--- config.mk ---
export PLATFORM = asap7
export DESIGN_NAME = serial_adder
export DESIGN_NICKNAME = d
export VERILOG_FILES = /design/src/rtl/serial_adder.sv
export SDC_FILE = /design/constraint.sdc
export NUM_CORES = 1
export LEC_CHECK = 0
export ABC_AREA = 1
export BUFFER_PORTS_ARGS = -buffer_cell BUFx4_ASAP7_75t_R
export CAP_MARGIN = 0
export CORE_UTILIZATION = 31
export CORNER = BC
export DETAILED_ROUTE_END_ITERATION = 8
export PLACE_DENSITY = 0.53
export SYNTH_ARGS = -nofsm -noshare
export SYNTH_HDL_FRONTEND = slang
export SYNTH_HIERARCHICAL = 1
export SYNTH_MINIMUM_KEEP_SIZE = 0
export SYNTH_SLANG_ARGS = --single-unit
--- constraint.sdc ---
# times in ps, capacitances in fF
create_clock -name clk -period 510 [get_ports clk]
set_clock_uncertainty 20 [all_clocks]
set_input_delay 25.5 -clock clk [delete_from_list [all_inputs] [get_ports clk]]
set_output_delay 25.5 -clock clk [all_outputs]
set_load 2 [all_outputs]
--- src/rtl/serial_adder.sv ---
// serial_adder: bit-serial adder, one full_adder cell plus a carry flip-flop, LSB first
module full_adder (
  input  logic a,
  input  logic b,
  input  logic c,
  output logic sum,
  output logic carry
);
  assign sum   = a ^ b ^ c;
  assign carry = (a & b) | (c & (a ^ b));
endmodule

module serial_adder #(
  parameter int WIDTH = 8
) (
  input  logic             clk,
  input  logic             rst_n,
  input  logic             start,
  input  logic [WIDTH-1:0] a,
  input  logic [WIDTH-1:0] b,
  input  logic             cin,
  output logic             busy,
  output logic             done,
  output logic [WIDTH-1:0] sum,
  output logic             cout
);
  localparam int CW = WIDTH > 1 ? $clog2(WIDTH) : 1;
  typedef enum logic [1:0] {IDLE, RUN, DONE} state_t;
  state_t           state, state_nx;
  logic [WIDTH-1:0] shift_a, shift_b, shift_s, next_s;
  logic [CW-1:0]    count;
  logic             carry, fa_sum, fa_carry, last, load;
  full_adder u_fa (
    .a     (shift_a[0]),
    .b     (shift_b[0]),
    .c     (carry),
    .sum   (fa_sum),
    .carry (fa_carry)
  );
  assign last   = count == CW'(WIDTH - 1);
  assign load   = start && state != RUN;
  assign next_s = (shift_s >> 1) | (WIDTH'(fa_sum) << (WIDTH - 1));
  // state register
  always_ff @(posedge clk or negedge rst_n)
    if (!rst_n) state <= IDLE;
    else        state <= state_nx;
  // IDLE and DONE both accept a new start; RUN ends on the last bit
  always_comb
    state_nx = state == RUN ? (last ? DONE : RUN) : (start ? RUN : IDLE);
  // status decoded straight from the registered state
  always_comb begin
    busy = state == RUN;
    done = state == DONE;
  end
  // operand load, per-bit shifting, and result capture on the final bit
  always_ff @(posedge clk or negedge rst_n)
    if (!rst_n) begin
      shift_a <= '0;
      shift_b <= '0;
      shift_s <= '0;
      carry   <= 1'b0;
      count   <= '0;
      sum     <= '0;
      cout    <= 1'b0;
    end else if (load) begin
      shift_a <= a;
      shift_b <= b;
      carry   <= cin;
      count   <= '0;
    end else if (state == RUN) begin
      shift_a <= shift_a >> 1;
      shift_b <= shift_b >> 1;
      shift_s <= next_s;
      carry   <= fa_carry;
      count   <= count + CW'(1);
      if (last) begin
        sum  <= next_s;
        cout <= fa_carry;
      end
    end
endmodule

# Yosys cells after proc, flatten, opt, wreduce, memory -nomap -nowiden
# Cells that the tools add are included.
# totals
reg_bits,39
output_inout_bits,11
word_cells,35
# classes
muxes,11
eq_ne,4
reduce_logical,4
addsub,1
bitwise,7
# ops
operator,n
$mux W8,4
$or A7 B8 Y8,1
$mux W3,2
$mux W2,2
$add A3 B1 Y3 const B,1
$eq A3 B3 Y1 const B,1
$mux W1,3
$reduce_and A3 Y1,1
$and A1 B1 Y1,2
$eq A2 B1 Y1 const B,1
$eq A2 B2 Y1 const B,1
$ne A2 B1 Y1 const B,1
$reduce_and A2 Y1,1
$reduce_bool A2 Y1,1
$xor A1 B1 Y1,2
$logic_and A1 B1 Y1,1
$not A1 Y1,1
$or A1 B1 Y1,1

# Depth between registers and ports, before layout
# Gate-level depths: netlist of the first run.
# logic_depth
word_depth,5
ltp_mapped,7
mapped_depth_nobuf,5

# Modules after synthesis
# Netlist of the first run, hierarchy kept.
# by_module_without_submodules
mod,n_inst,seq_area_each_um2,cells_each,area_each_um2
serial_adder,1,14.405,214,30.603
full_adder,1,0.000,3,0.350

# Least setup slack after synthesis of the first run
# OpenSTA, ideal clock, no wires.
# synth_timing
path_type,reg2reg
start,reg state[0]
end,reg shift_a[0]
setup_time_ps,15.4
setup_slack_ps,341.4
required_ps,474.6
arrival_time_ps,133.2
path_stages_with_launch,6
cell_sequence,DFFASRHQNx1 INVx2 AOI21x1 BUFx6f NAND2x1 NAND3x1
# synth_between
elab_chain_cells,3
# synth_lines
item,line,source
from (decl),29,"state_t state, state_nx;"
from (signal assigned),46,else state <= state_nx;
$ne A2 B1 Y1,41,assign load = start && state != RUN;
$logic_and A1 B1 Y1,41,
$mux W8 / $reduce_bool A2 Y1 (equally long branches),n/a,
to (signal assigned),71,shift_a <= shift_a >> 1;
to (decl),30,"logic [WIDTH-1:0] shift_a, shift_b, shift_s, next_s;"
# Several ways; a longest one is shown, not always the timed one.
# A chain may end at the register's enable or synchronous reset.

# Final worst setup path of the first run
# layout_timing
start,reg state[1]
end,out busy
# layout_between
elab_chain_cells,1
# layout_lines
item,line,source
$eq A2 B1 Y1,52,busy = state == RUN;
to (decl),22,"output logic busy,"
# No other way between the ends.

==> results.sh, run 1 <==
export IMPL_status="finished clean"
export IMPL_synthXorXnorAreaFrac=0
export IMPL_wl_per_cell_um=1.318
export IMPL_whs_ps=2.877
export IMPL_drt_iter0_drc=34
export IMPL_synth_top_area_cell="DFFASRHQNx1"
export IMPL_wl_m4_um=31
export IMPL_design_core_area_um2=96.58
export IMPL_dp_cells=346
export IMPL_cell_internal_pwr_uw=328.2
export IMPL_synth_seq_area_share=0.4654
export IMPL_leakagePower_uw=0.01874
export IMPL_synth_area_leaders="DFFASRHQNx1 (47%), NAND2x1 (17%), NAND3x1 (12%), INVx1 (5.8%), OAI21x1 (3.8%)"
export IMPL_combPwrFrac=0.524
export IMPL_gp_congestion=0.4896
export IMPL_ctsHtreeMaxLevel=2
export IMPL_slew_headroom=0.2720
export IMPL_top_layer_used="M5"
export IMPL_row_count=36
export IMPL_start_util=0.3205
export IMPL_crit_path_max_fanout=29
export IMPL_r2r_end="shift_b[1]"
export IMPL_setup_viol=0
export IMPL_ys_flop_type="DFFASRHQNx1"
export IMPL_cp_start_kind="register"
export IMPL_layout_min_cycle_time_ps=312.2
export IMPL_synth_commonest_cells="NAND2x1 (61), INVx1 (41), DFFASRHQNx1 (38)"
export IMPL_synth_comb_area_leader="simple AND/OR/NAND/NOR gates"
export IMPL_fin_crit_sh=0.6122
export IMPL_num_vias=1961
export IMPL_drive_above_1_share=0.2516
export IMPL_r2r_start="state[1]"
export IMPL_clk_pin_slew_ps=26
export IMPL_worstSkewPairLatency_ps=38
export IMPL_stdcell_count=390
export IMPL_min_path_cells=5
export IMPL_critical_path_class="reg -> out"
export IMPL_wl_m3_um=258
export IMPL_dieArea_um2=143.8
export IMPL_portBuffers=30
export IMPL_syn_area_um2=30.95
export IMPL_switching_power_uw=247.5
export IMPL_viasPerCell=5.028
export IMPL_holdPathEnd="shift_a[7]"
export IMPL_worstSetupEndpointType="output port"
export IMPL_synth_cell_types=20
export IMPL_grt_pass1_vias=2000
export IMPL_power_frac_clock=0.135
export IMPL_ys_seq_elements=38
export IMPL_yosys_warnings=33
export IMPL_postCtsSetupRepairBufs=0
export IMPL_tightest_slew_ps=232.9
export IMPL_hpwl_um=329.9
export IMPL_arrival_ps=267
export IMPL_cts_tree="built"
export IMPL_setup_tns_final_ps=0
export IMPL_hold_class="in -> reg"
export IMPL_ys_async_sr_fraction=1.000
export IMPL_fin_nets=339
export IMPL_synthCells=217
export IMPL_grt_pass1_wl_um=904
export IMPL_ir_worst_vdd_v=0.003261
export IMPL_cts_made_buffers=5
export IMPL_r2r_setup_slack_ps=253
export IMPL_cap_violations=0
export IMPL_fin_util=0.4168
export IMPL_clockBufferDepth=2
export IMPL_postCtsHoldBufs=37
export IMPL_syn_area_per_cell_um2=0.1426
export IMPL_r2r_worst_path_cells=5
export IMPL_drc=0
export IMPL_io_pins=31
export IMPL_root_buffer="BUFx2"
export IMPL_seq_power_share=0.341
export IMPL_required_ps=465
export IMPL_insertedDiodeCount=0
export IMPL_ant_nets=0
export IMPL_wl_m2_um=212
export IMPL_post_synth_top_count_cell="NAND2x1"
export IMPL_rsz0062_at_grt="false"
export IMPL_grt_ovfl_total=0
export IMPL_slew_violations=0
export IMPL_areaGrowthSynthToFinish_pct=30.05
export IMPL_fmax_ghz=3.203
export IMPL_sw_frac_of_total=0.4299
export IMPL_synth_simple_area_share=0.3387
export IMPL_grt_use_total=0.04698
export IMPL_cts_num_sinks=38
export IMPL_drtPass1Iterations=2
export IMPL_die_h_um=11.99
export IMPL_synth_compound_area_share=0.08243
export IMPL_cts_resized=0
export IMPL_synth_top_area_share=0.4654
export IMPL_power_density_nw_per_um2=14300
export IMPL_drt_wl_total_um=514
export IMPL_grt_max_degree=39
export IMPL_hold_start="a[7]"
export IMPL_die_width_um=11.99
export IMPL_synth_fa_ha_area_frac=0.006594
export IMPL_hold_violations=0
## placed cells by master, fill, tap and decap left out, drive strengths merged
cell type / Yosys / routed
NOR2: 12 / 12
NAND3: 24 / 24
FA: 1 / 1
OA21: 1 / 1
OAI21: 10 / 10
DFFASRHQN: 38 / 38
OAI22: 3 / 3
AO21: 7 / 7
BUF: 11 / 75
NOR3: 1 / 1
INV: 44 / 44
AOI21: 2 / 2
TIEHI: 1 / 38
NAND2: 61 / 61
AND2: 1 / 1
## logic make-up (layout without fill, tap and decap cells)
group | after synthesis | in the layout
AO/OA/AOI/OAI | 23 | 23
adder cells (fa/ha/maj) | 1 | 1
buffers and inverters | 55 | 119
flip-flops | 38 | 38
other | 1 | 38
AND/OR/NAND/NOR | 99 | 99
## metrics by stage
stage          total power [µW]  setup WS, ps  cell area (µm²)
2_1_floorplan             460.8         341.4            32.57
3_3_place_gp              490.7         244.0            36.46
3_5_place_dp              496.3         241.8            36.73
4_1_cts                   580.9         196.3            40.26
5_1_grt                   600.9         181.9            40.26
6_report                  575.8         197.8            40.26
## power by group through the flow
stage	registers, µW	clock network [µW]	logic, µW
finish	196	77.5	302
global route	199	81.8	320
CTS	197	79.0	305
detailed placement	200	0	296
global placement	200	0	291
floorplan	192	0	268
## worst max-delay path, stage by stage, from the launching register on
cell	delay, ps
DFFASRHQNx1	61
INVx1	14
NOR2x1	91
BUFx4	55
## registers in the layout, indices dropped and copies added (netlist names)
signal,flops
shift_b,8
cout,1
shift_a,8
count,3
sum,8
carry,1
state,2
shift_s,7
## routing by layer
metal | vias up | track usage
M7 | - | 0
M3 | 70 | 0.09700
M4 | 15 | 0.01738
M1 | 806 | -
M5 | 0 | 0.01122
M2 | 1070 | 0.1028
M6 | 0 | 0
## how the worst max path moves through the flow
| stage | from | endpoint | cells after the start |
|---|---|---|---|
| detailed placement | state[1] | busy | 3 |
| finish | state[1] | busy | 3 |
| global placement | state[1] | busy | 3 |
| global route | state[1] | busy | 3 |
| CTS | state[1] | busy | 3 |
| floorplan | state[0] | shift_a[0] | 5 |
## final cells by class
| cell class | instances | area [µm²] |
|---|---|---|
| Clock buffer | 7 | 0.8311 |
| Inverter | 44 | 1.997 |
| Multi-Input combinational cell | 123 | 13.24 |
| Sequential cell | 38 | 14.41 |
| Tie cell | 38 | 1.662 |
| Timing Repair Buffer | 68 | 6.022 |
| Fill cell | 505 | 56.32 |
| Tap cell | 72 | 2.100 |
(Power assumes the default switching activity.)
==> inputs of run 2 (changes only) <==
--- a/config.mk
+++ b/config.mk
@@ -5,13 +5,13 @@
 export SDC_FILE = /design/constraint.sdc
 export NUM_CORES = 1
 export LEC_CHECK = 0
-export ABC_AREA = 1
+export ABC_AREA = 0
 export BUFFER_PORTS_ARGS = -buffer_cell BUFx4_ASAP7_75t_R
 export CAP_MARGIN = 0
 export CORE_UTILIZATION = 31
 export CORNER = BC
 export DETAILED_ROUTE_END_ITERATION = 8
-export PLACE_DENSITY = 0.53
+export PLACE_DENSITY = 0.55
 export SYNTH_ARGS = -nofsm -noshare
 export SYNTH_HDL_FRONTEND = slang
 export SYNTH_HIERARCHICAL = 1
==> constraint.sdc (replaced) <==
# times in ps, capacitances in fF
create_clock -name clk -period 260 [get_ports clk]
set_clock_uncertainty 20 [all_clocks]
set_input_delay 13 -clock clk [delete_from_list [all_inputs] [get_ports clk]]
set_output_delay 13 -clock clk [all_outputs]
set_load 2 [all_outputs]
==> run 2 against run 1 <==
- the flow now finishes with violations (hold timing)
- cell count is 5.4% lower
- largest power group unchanged
- area after synthesis is 7.8% lower
- register-to-register slack worse by 190 ps
- cell area is 5.5% lower
- synthesized cell count is 12% lower
- non-clock buffer count is 9 higher
- critical path type unchanged
- global-route usage is 0.42 points higher
==> results.sh, run 2 <==
export IMPL_synthCells=192
export IMPL_violations="hold timing"
export IMPL_grt_use_total=0.05116
export IMPL_ff_latch_area_um2=14.41
export IMPL_crit_path_max_fanout=28
export IMPL_layout_min_cycle_time_ps=232.5
export IMPL_leakagePower_uw=0.01706
export IMPL_insertedDiodeCount=0
export IMPL_status="finished, violations left"
export IMPL_stdcell_count=369
export IMPL_pre_cts_slack_ps=70.20
export IMPL_grt_pass1_vias=2048
export IMPL_cts_num_sinks=38
export IMPL_power_density_nw_per_um2=31370
export IMPL_path_delay_family="buffers and inverters"
export IMPL_cts_made_buffers=5
export IMPL_worstSkewPairLatency_ps=40
export IMPL_fin_crit_sh=0.8944
export IMPL_drive_above_1_share=0.4281
export IMPL_synth_fa_ha_area_frac=0.007154
export IMPL_ir_worst_vdd_v=0.005988
export IMPL_tightest_slew_ps=120.6
export IMPL_synth_top_area_share=0.5049
export IMPL_synth_cell_types=22
export IMPL_final_cell_mix="BUFx2 (49), INVx1 (39), DFFASRHQNx1 (38), TIEHIx1 (38), OA21x2 (31)"
export IMPL_cts_tree="built"
export IMPL_multiInputGateArea_um2=10.79
export IMPL_synth_top_area_cell="DFFASRHQNx1"
export IMPL_worstSetupEndpointType="output port"
export IMPL_fmax_ghz=4.300
export IMPL_hold_violations=12
export IMPL_drt_wl_total_um=527
export IMPL_ys_flop_type="DFFASRHQNx1"
export IMPL_slew_violations=0
export IMPL_slew_headroom=0.6231
export IMPL_synth_simple_area_share=0.1191
export IMPL_gp_congestion=0.5076
export IMPL_synth_compound_area_share=0.2519
export IMPL_yosys_warnings=33
export IMPL_cp_start_kind="register"
export IMPL_synth_seq_area_share=0.5049
export IMPL_hold_class="in -> async"
export IMPL_syn_area_um2=28.53
export IMPL_ant_nets=0
export IMPL_wl_per_cell_um=1.428
export IMPL_row_count=35
export IMPL_portBuffers=30
export IMPL_hpwl_um=345.6
export IMPL_max_stage_delay_ps=52
export IMPL_start_util=0.3159
export IMPL_biggestRegsByFlops="shift_a x8, shift_b x8, sum x8"
export IMPL_dp_cells=317
export IMPL_io_pins=31
export IMPL_path_cells="INVx3 -> NAND2x2 -> INVx1 -> BUFx4"
export IMPL_rsz0062_at_grt="false"
export IMPL_ys_async_sr_fraction=1.000
export IMPL_die_width_um=11.59
export IMPL_grt_ovfl_total=0
export IMPL_whs_ps=-1.274
export IMPL_ctsHtreeMaxLevel=2
export IMPL_viasPerCell=5.721
export IMPL_fin_ws_ps=27.46
export IMPL_syn_area_per_cell_um2=0.1486
export IMPL_drtPass1Iterations=4
export IMPL_synth_comb_area_leader="compound AO/OA/AOI/OAI gates"
export IMPL_grt_max_degree=39
export IMPL_slowest_stage="DFFASRHQNx1"
export IMPL_synth_area_leaders="DFFASRHQNx1 (50%), OA21x2 (11%), AO221x1 (7.7%), INVx1 (6.0%), NOR2x1 (5.2%)"
export IMPL_ys_seq_elements=38
export IMPL_critical_path_class="reg -> out"
export IMPL_arrival_ps=200
export IMPL_final_common_cell="BUFx2"
export IMPL_die_h_um=11.59
export IMPL_post_synth_top_count_cell="INVx1"
export IMPL_drt_iter0_drc=66
export IMPL_cp_num_buf_inv=3
export IMPL_fin_nets=319
export IMPL_synth_commonest_cells="INVx1 (39), DFFASRHQNx1 (38), OA21x2 (31)"
export IMPL_dieArea_um2=134.4
export IMPL_num_vias=2111
export IMPL_fillers=486
export IMPL_setup_tns_final_ps=0
export IMPL_cts_resized=0
export IMPL_required_ps=227
export IMPL_root_buffer="BUFx2"
export IMPL_grt_pass1_wl_um=902
export IMPL_clockBufferDepth=2
export IMPL_cap_violations=0
export IMPL_areaGrowthSynthToFinish_pct=33.32
export IMPL_clk_pin_slew_ps=29
export IMPL_design_core_area_um2=90.32
export IMPL_fin_util=0.4211
export IMPL_drc=0
export IMPL_synthXorXnorAreaFrac=0
export IMPL_p_total_uw=1193
export IMPL_setup_viol=0
[run 2: cell type report]
class,instances,area share
Clock buffer,6,0.01418
Timing Repair Buffer,77,0.1717
Inverter,42,0.05059
Tie cell,38,0.04369
Sequential cell,38,0.3787
Tap cell,70,0.05366
Clock inverter,2,0.003833
Multi-Input combinational cell,96,0.2836
[run 2: logic make-up after synthesis]
group / Yosys count
compound gates: 60
flops: 38
other cells: 1
fa+ha+maj: 1
simple gates: 35
buf+inv: 57
[run 2: worst reg2reg max path, stage by stage (launching register included)]
cell,delay [ps]
DFFASRHQNx1,52
INVx3,30
NAND2x2,39
OA211x2,44
BUFx2,14
[run 2: worst paths after layout]
check	start	to	slack, ps	cells after the start
min reg2reg	shift_s[4]	shift_s[3]	28	2
min in group clk	a[0]	shift_a[0]	6	5
max	state[0]	busy	27	4
max reg2reg	state[0]	shift_b[7]	58	4
max in group asynchronous	rst_n	shift_s[6]	195	3
min	rst_n	shift_b[3]	-1	3
[run 2: report_power, final]
group | total [µW] | leakage [µW] | switching (µW) | internal [µW]
Sequential | 458 | 0.00454 | 72.3 | 386
Clock | 124 | 0.000468 | 76.5 | 47.6
Combinational | 611 | 0.0121 | 274 | 337
Total | 1190 | 0.0171 | 423 | 770
[run 2: metal layers]
layer | track usage | wire length, µm
M2 | 0.1156 | 208
M3 | 0.1028 | 263
M4 | 0.01271 | 32
M5 | 0.01928 | 22
M6 | 0 | 0
M7 | 0 | 0
[run 2: timing repair]
action,CTS,global route
setup buffers,0,0
hold buffers,43,1
endpoints found under the hold margin,55,2
[run 2: per-stage QoR]
stage | hold WS (ps) | instance area (µm²)
2_1_floorplan | -23.90 | 30.15
3_3_place_gp | 7.798 | 34.15
3_5_place_dp | 7.575 | 34.15
4_1_cts | 0.009805 | 37.97
5_1_grt | 2.147 | 38.04
6_report | -1.274 | 38.04
